### src/rtl/control_sequencer.sv
// Hardwired fetch/execute control unit driving data_path from the IR it loads.
// Optional macro SINGLE_STEP_EN adds a Step input that gates the T2->T3 transition.
module control_sequencer #(
  parameter logic [4:0] HALT_OPCODE = 5'b11010,
  parameter logic [4:0] MUL_OPCODE  = 5'b01111,
  parameter logic [4:0] DIV_OPCODE  = 5'b10000
) (
  input  logic        Clock,
  input  logic        clear,
  input  logic [31:0] IR,
`ifdef SINGLE_STEP_EN
  input  logic        Step,
`endif
  output logic [15:0] Rin,
  output logic [15:0] Rout,
  output logic [4:0]  op,
  output logic        PCout,
  output logic        MARin,
  output logic        InPC,
  output logic        PCin,
  output logic        Read,
  output logic        MDRin,
  output logic        MDRout,
  output logic        IRin,
  output logic        Yin,
  output logic        ZHighin,
  output logic        Zlowin,
  output logic        Zhighout,
  output logic        Zlowout,
  output logic        HIin,
  output logic        LOin,
  output logic        Run
);

  typedef enum logic [3:0] {
    S_RESET = 4'd0,
    S_T0    = 4'd1,
    S_T1    = 4'd2,
    S_T2    = 4'd3,
    S_T3    = 4'd4,
    S_T4    = 4'd5,
    S_T5    = 4'd6,
    S_T6    = 4'd7,
    S_HALT  = 4'd8
  } state_t;

  state_t      state_r;
  logic [4:0]  opcode_s;
  logic [3:0]  ra_s;
  logic [3:0]  rb_s;
  logic [3:0]  rc_s;
  logic        is_halt_s;
  logic        is_undef_s;
  logic        is_muldiv_s;
  logic        is_unary_s;
  logic        step_ok_s;
  logic        unused_ir_s;

  assign opcode_s    = IR[31:27];
  assign ra_s        = IR[26:23];
  assign rb_s        = IR[22:19];
  assign rc_s        = IR[18:15];
  assign unused_ir_s = ^IR[14:0];

  assign is_halt_s   = (opcode_s == HALT_OPCODE);
  assign is_undef_s  = (opcode_s > 5'b10010) && !is_halt_s;
  assign is_muldiv_s = (opcode_s == MUL_OPCODE) || (opcode_s == DIV_OPCODE);
  assign is_unary_s  = (opcode_s == 5'b10001) || (opcode_s == 5'b10010);

`ifdef SINGLE_STEP_EN
  assign step_ok_s = Step;
`else
  assign step_ok_s = 1'b1;
`endif

  // State advances on the falling edge so controls settle before the datapath rising edge.
  always_ff @(negedge Clock or posedge clear) begin
    if (clear) begin
      state_r <= S_RESET;
    end else begin
      case (state_r)
        S_RESET: state_r <= S_T0;
        S_T0:    state_r <= S_T1;
        S_T1:    state_r <= S_T2;
        S_T2:    state_r <= step_ok_s ? S_T3 : S_T2;
        S_T3: begin
          if (is_halt_s)       state_r <= S_HALT;
          else if (is_undef_s) state_r <= S_T0;
          else                 state_r <= S_T4;
        end
        S_T4:    state_r <= S_T5;
        S_T5:    state_r <= is_muldiv_s ? S_T6 : S_T0;
        S_T6:    state_r <= S_T0;
        S_HALT:  state_r <= S_HALT;
        default: state_r <= S_RESET;
      endcase
    end
  end

  // Control decode from the current state and the loaded instruction.
  always_comb begin
    Rin      = 16'h0000;
    Rout     = 16'h0000;
    op       = 5'b00000;
    PCout    = 1'b0;
    MARin    = 1'b0;
    InPC     = 1'b0;
    PCin     = 1'b0;
    Read     = 1'b0;
    MDRin    = 1'b0;
    MDRout   = 1'b0;
    IRin     = 1'b0;
    Yin      = 1'b0;
    ZHighin  = 1'b0;
    Zlowin   = 1'b0;
    Zhighout = 1'b0;
    Zlowout  = 1'b0;
    HIin     = 1'b0;
    LOin     = 1'b0;
    Run      = 1'b0;
    case (state_r)
      S_T0: begin
        Run     = 1'b1;
        PCout   = 1'b1;
        MARin   = 1'b1;
        InPC    = 1'b1;
        ZHighin = 1'b1;
        Zlowin  = 1'b1;
        op      = 5'b00011;
      end
      S_T1: begin
        Run     = 1'b1;
        Zlowout = 1'b1;
        PCin    = 1'b1;
        Read    = 1'b1;
        MDRin   = 1'b1;
      end
      S_T2: begin
        Run    = 1'b1;
        MDRout = 1'b1;
        IRin   = 1'b1;
      end
      S_T3: begin
        Run = 1'b1;
        if (!is_halt_s && !is_undef_s) begin
          Rout = 16'h0001 << rb_s;
          Yin  = 1'b1;
        end else begin
          Yin  = 1'b0;
        end
      end
      S_T4: begin
        Run     = 1'b1;
        ZHighin = 1'b1;
        Zlowin  = 1'b1;
        op      = opcode_s;
        // Unary ops take their single operand from Rb; everything else reads Rc here.
        if (is_unary_s) begin
          Rout = 16'h0001 << rb_s;
        end else begin
          Rout = 16'h0001 << rc_s;
        end
      end
      S_T5: begin
        Run     = 1'b1;
        Zlowout = 1'b1;
        if (is_muldiv_s) begin
          LOin = 1'b1;
        end else begin
          Rin  = 16'h0001 << ra_s;
        end
      end
      S_T6: begin
        Run      = 1'b1;
        Zhighout = 1'b1;
        HIin     = 1'b1;
      end
      S_HALT:  Run = 1'b0;
      S_RESET: Run = 1'b0;
      default: Run = 1'b0;
    endcase
  end

endmodule

### config.mk
export PLATFORM = asap7
export DESIGN_NAME = control_sequencer
export DESIGN_NICKNAME = d
export VERILOG_FILES = /design/src/rtl/control_sequencer.sv
export SDC_FILE = /design/constraint.sdc
export NUM_CORES = 1
export LEC_CHECK = 0
export BUFFER_PORTS_ARGS = -buffer_cell BUFx2_ASAP7_75t_R
export CORE_MARGIN = 2.5
export CORE_UTILIZATION = 25
export CORNER = TC
export DETAILED_ROUTE_END_ITERATION = 7
export HOLD_SLACK_MARGIN = 10.0
export PLACE_DENSITY = 0.63
export SLEW_MARGIN = 25
export SYNTH_ARGS = -nofsm -noshare
export SYNTH_HDL_FRONTEND = slang
export SYNTH_SLANG_ARGS = --single-unit
### constraint.sdc
# times in ps, capacitances in fF
create_clock -name Clock -period 500 [get_ports Clock]
set_input_delay 75 -clock Clock [delete_from_list [all_inputs] [get_ports Clock]]
set_output_delay 75 -clock Clock [all_outputs]
set_load 2 [all_outputs]
# Word-level counts from Yosys, hierarchy flattened
# Cells that the tools add are included.
[word_totals]
ramBits = 0
latch_bits = 0
word_cells = 50
reg_bits = 4
romBits = 0
inputBits = 34
mem_count = 0
[classes]
bitwise = 0
div_mod_pow = 0
eq_ne = 13
shift = 3
add_sub_neg = 0
order_cmp = 1
n_reduce_logical = 11
n_mul = 0
mux = 21
[op_table]
columns = ["cell", "n"]
rows = [
  ["two-way mux 16 bit", 4],
  ["left shift 1 x 4 -> 16 bit, first input constant", 3],
  ["one-hot mux 16 bit (2 select lines)", 1],
  ["one-hot mux 4 bit (8 select lines)", 1],
  ["equality test 5 bit, second input constant", 4],
  ["equality test 4 x 3 -> 1 bit, second input constant", 4],
  ["two-way mux 1 bit", 11],
  ["one-hot mux 5 bit (2 select lines)", 1],
  ["equality test 4 x 2 -> 1 bit, second input constant", 2],
  ["OR reduction 7 bit", 1],
  ["two-way mux 3 bit", 2],
  ["OR reduction 2 bit", 3],
  ["equality test 5 x 4 -> 1 bit, second input constant", 1],
  ["greater-than comparator 5 bit, second input constant", 1],
  ["equality test 4 x 1 -> 1 bit, second input constant", 1],
  ["equality test 4 bit, second input constant", 1],
  ["zero test 4 bit", 1],
  ["two-way mux 4 bit", 1],
  ["logical AND 1 bit", 2],
  ["zero test 1 bit", 2],
  ["logical OR 1 bit", 2],
]

# Longest topological paths before layout
# Gate-level depths: netlist of run 1.
[logic_depth]
ltp_word = 7
ltp_mapped = 7
ltp_nobuf = 5

==> results of run 1 <==
cell type report:
cell class / instances / area, sq um / share of cell area (%)
Clock buffer: 3 / 0.219 / 0.845
Clock inverter: 4 / 0.175 / 0.676
Inverter: 20 / 0.977 / 3.77
Multi-Input combinational cell: 98 / 11.9 / 46.1
Sequential cell: 4 / 1.52 / 5.86
Tap cell: 52 / 1.52 / 5.86
Tie cell: 4 / 0.175 / 0.676
Timing Repair Buffer: 95 / 9.39 / 36.3
critical path, delay by kind of cell (launching register included):
kind | cells | cell delay, ps
flip-flops | 1 | 73
buffers and inverters | 1 | 23
AO/OA/AOI/OAI | 2 | 75
AND/OR/NAND/NOR | 3 | 76
power groups by stage:
stage               registers (mW)  logic (mW)  clock network, mW
floorplan                   0.0178      0.0739            0.00226
global placement            0.0186       0.118            0.00226
detailed placement          0.0183       0.119            0.00226
CTS                         0.0184       0.156             0.0147
global route                0.0189       0.168             0.0157
finish                      0.0187       0.162             0.0146
layout by cell type, fill, tap and decap left out, drive strengths merged, types with 2 or more instances in the layout:
master     instances
BUF               98
INV               24
AND3              18
AND4              17
AO32              13
NOR2              10
AND2              10
AND5               6
AO21               6
DFFASRHQN          4
TIEHI              4
OA21               3
OA211              3
OR3                3
OR5                2
NAND2              2
stage by stage:
stage               std cells  hold WS, ps
finish                    280          125
global route              280          125
CTS                       278          123
detailed placement        267          114
global placement          267          113
floorplan                 137         88.1
logic make-up (layout without fill, tap and decap cells):
family | after synthesis | count (layout)
buf+inv | 32 | 122
other cells | 1 | 4
simple gates | 69 | 70
compound gates | 27 | 27
xor+xnor | 1 | 1
flops | 4 | 4
layer usage:
metal  share of wire (%)  global-route usage (%)  up-vias
M2                    32                    7.67      921
M4                   9.4                    2.13       57
M7                     0                       0        -
M3                    49                    9.32      121
M5                   9.6                    2.28        0
M6                     0                       0        0
M1                     -                       -      691
repair_timing:
item,CTS,global route
hold buffers,0,0
pin swaps,20,4
setup buffers,8,4
cloned,1,0
resized for setup,90,10
setup endpoints to repair,53,53
worst min-delay path by stage:
stage                  to  slack, ps  cells after the start
6_report       state_r[3]        125                      3
5_1_grt        state_r[3]        125                      3
2_1_floorplan  state_r[0]         88                      2
3_5_place_dp   state_r[0]        114                      3
4_1_cts        state_r[3]        123                      3
3_3_place_gp   state_r[0]        113                      3
==> metrics.cfg, run 1 <==
[hold_path]
hp-start = state_r[0]
hp-class = register to register

[cells_and_area]
post-route-util_pct = 50.6
layout.nets = 264
drive_gt1_share_pct = 61.4
largest_reg_flops = 4
fin_area_sq_um = 25.9
nFillCells = 261
diodes = 0
regMostFlops = state_r
area_delta_synth_final_pct = 92.0
reg_top3 = state_r x4

[synthesis]
ys_seq_elements = 4
synth_area_per_cell_sq_um = 0.101
yosys_warnings = 1
synthSimpleGateAreaFrac_pct = 50.4
yosysTopAreaCellShare_pct = 12.9
synthTopCellsByArea = AND4x1 13%, DFFASRHQNx1 11%, AND3x1 9.7%
synthArstFlopShare_pct = 100
synth_commonest_cells = 20 x INVx1, 17 x AND4x1, 15 x AND3x1
ys.flop_type = DFFASRHQNx1
synth_xor_area_share_pct = 1.30
yosys.cell_types.count = 28
synth_top_area_cell = AND4x1
synth_area_sq_um = 13.5
synth_cells = 134
synth-adder-area-share_pct = 0
seq_area_frac_synth_pct = 11.2
synth.most_common_cell = INVx1
synth_comb_area_leader = simple AND/OR/NAND/NOR gates
synth_compound_area_share_pct = 22.7

[cts]
cts_buffer_depth = 2
cts-root-buf = BUFx2
cts_tree = built
numCtsBuffers = 3
htreeDepth = 1
clock-sinks = 4
clk_pin_slew_ps = 11
clk_latency_ps = 46

[power_and_ir_drop]
power.density_nw_per_um2 = 7540
power.switching_mw = 0.0817
swShare_pct = 41.9
comb_power_share_pct = 82.9
leakagePower_nw = 30.2
p_clk_share_pct = 7.5
peakVddDrop_mv = 1.79
p_int_mw = 0.113
p_seq_share_pct = 9.6
p_total_mw = 0.195

[routing]
wl_m4_um = 56
dr_wl_m3_um = 293
m2_length_um = 189
drt_wl_total_um = 596
drt_iter0_drc = 35
ant_nets = 0
wl_per_cell_um = 2.13
first_pass_iters = 2
viasPerCell = 6.39
vias = 1790
drc_errors = 0

[floorplanning]
die_area_sq_um = 152
ios = 87
initial_utilization_pct = 26.4
fp.coreArea_sq_um = 51.2
fp.dieW_um = 12.3
rows = 26
die_h_um = 12.3

[place]
pre_cts_slack_ps = -65.1
dpl_cell_area_sq_um = 21.0
io_buffers = 71
place_congestion = 0.504
place_hpwl_um = 484

[status]
violations = negative setup slack
status = finished, violations left

[critical_path]
cp-endpoint = Rout[3]
end_kind = primary output
crit_path_start_kind = register
r2r_start = state_r[1]
r2r-end = state_r[2]
critPathMaxStageDelay_ps = 73
crit_path_cell_trace = AND2x4 > AND2x4 > AO32x2 > AND3x2 > AO32x2 > BUFx2
path_max_fanout = 4
worstPathRequired_ps = 425
startpoint = state_r[1]
arrival_ps = 544
reg2reg_depth = 8
critPathKind = register to primary output
reg2reg_slack_ps = 239
worst_path_max_delay_cell = DFFASRHQNx1

[timing]
worst_clock_skew_ps = 2.87
slew_headroom_pct = 80.1
final_max_slew_viol_count = 0
finalSetupTns_ps = -4530
setup_viol = 53
worst_pin_slew_ps = 63.7
final_hold_viol_count = 0
rsz0062_at_grt = yes
setup_slack_ps = -119

[global_route]
grt_pass1_wl_um = 861
grt_use_total_pct = 4.41
grt_max_degree = 17
grt_pass1_vias = 1660
grt-ovfl-total = 0

[job]
maxCapViolations = 0

Note: power is estimated with default switching activity, not from simulation.
==> run 2: changes to the inputs <==
--- a/config.mk
+++ b/config.mk
@@ -13,3 +13,2 @@
 export HOLD_SLACK_MARGIN = 10.0
-export PLACE_DENSITY = 0.63
 export SLEW_MARGIN = 25
--- a/constraint.sdc
+++ b/constraint.sdc
@@ -4,2 +4,2 @@
 set_output_delay 75 -clock Clock [all_outputs]
-set_load 2 [all_outputs]
+set_load 0.5 [all_outputs]
==> metrics.cfg, run 2 (same netlist as run 1, synthesis figures left out) <==
[power_and_ir_drop]
p_total_mw = 0.194
power.switching_mw = 0.0711
comb_power_share_pct = 84.0
power.density_nw_per_um2 = 7610
p_seq_share_pct = 8.7
p_int_mw = 0.123
swShare_pct = 36.6
leakagePower_nw = 28.1
p_clk_share_pct = 7.2
peakVddDrop_mv = 1.70

[timing]
setup_slack_ps = -113
worst_pin_slew_ps = 56.3
slew_headroom_pct = 82.4
setup_viol = 53
final_max_slew_viol_count = 0
final_hold_viol_count = 0
worst_clock_skew_ps = 3.43
rsz0062_at_grt = yes

[cts]
cts_hold_buf = 0
htreeDepth = 1
cts_buffer_depth = 2
cts_tree = built
clock-sinks = 4
clk_pin_slew_ps = 9
numCtsBuffers = 3
clk_latency_ps = 46
cts-root-buf = BUFx2

[floorplanning]
die_h_um = 12.3
initial_utilization_pct = 26.4
die_area_sq_um = 152
ios = 87
rows = 26
fp.coreArea_sq_um = 51.2
fp.dieW_um = 12.3

[routing]
m2_length_um = 174
drt_iter0_drc = 72
first_pass_iters = 4
drt_wl_total_um = 591
wl_per_cell_um = 2.11
viasPerCell = 6.40
ant_nets = 0
wl_m4_um = 74
dr_wl_m3_um = 274
vias = 1791
drc_errors = 0

[status]
status = finished, violations left
violations = negative setup slack

[cells_and_area]
diodes = 0
largest_reg_flops = 4
final_cell_mix = 48 x BUFx3, 31 x BUFx2, 21 x INVx1
reg_top3 = state_r x4
regMostFlops = state_r
drive_gt1_share_pct = 60.1
area_delta_synth_final_pct = 89.2
final_common_cell = BUFx3
layout.nets = 264

[place]
place_hpwl_um = 482
place_congestion = 0.522
io_buffers = 71
pre_cts_slack_ps = -65.5

[critical_path]
cp_top_family = compound AO/OA/AOI/OAI gates
critPathKind = register to primary output
critPathMaxStageDelay_ps = 71
path_max_fanout = 4
end_kind = primary output
cp.buffers_inverters = 1
worstPathRequired_ps = 425
arrival_ps = 538
reg2reg_depth = 9
r2r_start = state_r[0]
crit_path_cell_trace = AND2x4 > AND2x4 > AO32x2 > AND3x2 > AO32x2 > BUFx2
worst_path_max_delay_cell = DFFASRHQNx1
reg2reg_slack_ps = 262
r2r-end = state_r[2]
crit_path_start_kind = register

[global_route]
grt-ovfl-total = 0
grt_pass1_vias = 1661
grt_use_total_pct = 4.37
grt_max_degree = 17
grt_pass1_wl_um = 852

[hold_path]
hp-class = register to register
worstHoldPathCells = 3
whs_endpoint = state_r[3]
hp-start = state_r[1]

[job]
maxCapViolations = 0

-- run 2: layer usage --
layer | up-vias | global-route usage (%) | part of all wire [%]
M6 | 0 | 0 | 0
M7 | - | 0 | 0
M3 | 147 | 8.54 | 46
M2 | 896 | 7.60 | 29
M5 | 0 | 2.55 | 12
M4 | 56 | 2.79 | 13
M1 | 692 | - | -
-- run 2: worst max path at each step --
stage	start	end	depth (start not counted)
after global placement	state_r[1]	Rout[11]	6
after detailed placement	state_r[1]	Rout[11]	6
after floorplan	state_r[3]	Rout[11]	5
after CTS	state_r[1]	Rout[11]	6
after global routing	state_r[1]	Rout[11]	6
final	state_r[1]	Rout[11]	6
-- run 2: cell type report --
type	instances	area, sq um
Fill cell	315	25.7
Multi-Input combinational cell	98	11.8
Timing Repair Buffer	95	9.13
Sequential cell	4	1.52
Tap cell	52	1.52
Inverter	20	0.977
Clock buffer	3	0.219
Clock inverter	4	0.175
Tie cell	4	0.175
-- run 2: power by group through the flow --
| stage | sequential [mW] | combinational, mW | clock [mW] |
|---|---|---|---|
| floorplan | 0.0176 | 0.0603 | 0.00226 |
| global placement | 0.0171 | 0.106 | 0.00226 |
| detailed placement | 0.0170 | 0.107 | 0.00226 |
| CTS | 0.0170 | 0.142 | 0.0142 |
| global route | 0.0173 | 0.170 | 0.0157 |
| finish | 0.0170 | 0.163 | 0.0141 |
-- run 2: worst min-delay path: cells and delay by family (launching register included) --
family / cells / cell delay (ps)
flip-flops: 1 / 66
AND/OR/NAND/NOR: 2 / 49
buffers and inverters: 1 / 18
-- run 2: through the flow --
stage          hold slack [ps]  TNS, ps  util (%)  std cells  cell area (sq um)
6_report                   118    -4442      49.9        280               25.5
5_1_grt                    122    -4894      49.9        280               25.5
4_1_cts                    110    -4138      45.7        278               23.4
3_5_place_dp               108    -1810      40.9        266               20.9
3_3_place_gp               108    -1852      40.9        266               20.9
2_1_floorplan             91.7    -1054         -        137               13.7
-- run 2: timing repair --
action,in CTS,in global routing
gates resized for setup,53,33
setup buffers,6,4
endpoints found under the setup margin,53,53
pin swaps,5,19
cloned,1,0
==> run 3: changes to the inputs <==
- SETUP_SLACK_MARGIN: not set -> 40.0
==> metrics.cfg, run 3 (same netlist as run 1, synthesis figures left out) <==
[status]
status = finished, violations left
violations = negative setup slack

[hold_path]
hp-class = register to register

[critical_path]
cp_common_cell = AO32x2
crit_path_start_kind = register
critPathKind = register to primary output
path_max_fanout = 4
arrival_ps = 534
crit_path_cell_trace = NOR2x2 > AND2x4 > AO32x2 > AND3x2 > AO32x2 > BUFx2
worst_path_max_delay_cell = DFFASRHQNx1
worstPathRequired_ps = 425
end_kind = primary output
cp_top_family = compound AO/OA/AOI/OAI gates
cp.buffers_inverters = 1
critPathMaxStageDelay_ps = 75

[global_route]
m3_usage_pct = 6.74
use_m4_pct = 3.58
grt-ovfl-total = 0
top_usage_layer = M2
grt_pass1_vias = 1661
grt_use_total_pct = 4.22
grt_use_m2_pct = 7.87
grt_pass1_wl_um = 829
grt_max_degree = 17

[power_and_ir_drop]
peakVddDrop_mv = 1.71
leakagePower_nw = 28.8
power.density_nw_per_um2 = 7250

[timing]
final_hold_viol_count = 0
slew_headroom_pct = 82.3
worst_pin_slew_ps = 56.8
final_max_slew_viol_count = 0
setup_viol = 53
setup_slack_ps = -109
worst_clock_skew_ps = 2.57
rsz0062_at_grt = yes

[cells_and_area]
reg_top3 = state_r x4
area_delta_synth_final_pct = 90.2
largest_reg_flops = 4
regMostFlops = state_r
final_cell_mix = 55 x BUFx3, 25 x BUFx2, 20 x INVx1
layout.nets = 265
fin_cells = 281
fin_area_sq_um = 25.6
nFillCells = 289
final_common_cell = BUFx3
diodes = 0
drive_gt1_share_pct = 60.7

[routing]
drt_wl_total_um = 571
first_pass_iters = 4
ant_nets = 0
vias = 1732
drc_errors = 0
viasPerCell = 6.16
wl_per_cell_um = 2.03
drt_iter0_drc = 55

[job]
maxCapViolations = 0

[floorplanning]
die_area_sq_um = 152
fp.coreArea_sq_um = 51.2
rows = 26
initial_utilization_pct = 26.4
fp.dieW_um = 12.3
die_h_um = 12.3
ios = 87

[cts]
numCtsBuffers = 3
cts-root-buf = BUFx2
clk_pin_slew_ps = 8
htreeDepth = 1
clk_latency_ps = 45
cts_tree = built
clock-sinks = 4
cts_buffer_depth = 2

[place]
dp.cells = 263
place_congestion = 0.528
place_hpwl_um = 462
dpl_cell_area_sq_um = 20.6
io_buffers = 71

[run 3: layout make-up]
| class | count | area [sq um] | area share (%) |
|---|---|---|---|
| Multi-Input combinational cell | 98 | 11.9 | 46.4 |
| Timing Repair Buffer | 96 | 9.16 | 35.7 |
| Sequential cell | 4 | 1.52 | 5.91 |
| Tap cell | 52 | 1.52 | 5.91 |
| Inverter | 20 | 0.977 | 3.81 |
| Clock buffer | 3 | 0.219 | 0.853 |
| Clock inverter | 4 | 0.175 | 0.682 |
| Tie cell | 4 | 0.175 | 0.682 |
[run 3: worst reg2reg max path, stage delays in order, from the launching register on]
cell and delay (ps):
DFFASRHQNx1 77, INVx3 17, BUFx6f 18, BUFx6f 15
NAND2x2 8, BUFx3 18, BUFx3 17, NOR2x1 10
AO21x1 16, AND2x2 20
[run 3: what timing repair did]
item	CTS	global route
hold buffers	0	0
cloned	1	0
endpoints found under the setup margin	53	53
setup buffers	7	4
pin swaps	12	13
gates resized for setup	68	20
[run 3: where the power goes]
group | leakage [nW] | switching (mW) | internal [mW] | total (mW)
clock | 0.307 | 0.00620 | 0.00745 | 0.0136
sequential | 0.664 | 0.00435 | 0.0132 | 0.0175
combinational | 27.9 | 0.0589 | 0.0958 | 0.155
[run 3: worst paths after layout]
| check | start | end | slack (ps) | cells after the start |
|---|---|---|---|---|
| min in group asynchronous | clear | state_r[1] | 284 | 2 |
| max reg2reg | state_r[2] | state_r[3] | 264 | 9 |
| max | state_r[2] | Rout[3] | -109 | 6 |
| min | state_r[3] | state_r[2] | 117 | 3 |
| min reg2reg | state_r[3] | state_r[2] | 117 | 3 |
| max in group asynchronous | clear | state_r[0] | 202 | 2 |
[run 3: metrics by stage]
| step | setup slack, ps | setup TNS [ps] | hold slack (ps) | total power, mW | util [%] |
|---|---|---|---|---|---|
| floorplan | -57.2 | -1034 | 87.9 | 0.0814 | - |
| global placement | -61.9 | -1702 | 109 | 0.119 | 40.3 |
| detailed placement | -61.2 | -1697 | 109 | 0.120 | 40.3 |
| CTS | -109 | -3927 | 116 | 0.166 | 45.8 |
| global route | -117 | -4443 | 119 | 0.194 | 50.1 |
| finish | -109 | -4058 | 117 | 0.186 | 50.1 |
[run 3: per-layer routing]
metal	vias up	wire length (um)	share of wire, %
M5	0	62	11
M7	-	0	0
M1	693	-	-
M4	42	98	17
M2	863	184	32
M6	0	0	0
M3	134	225	39
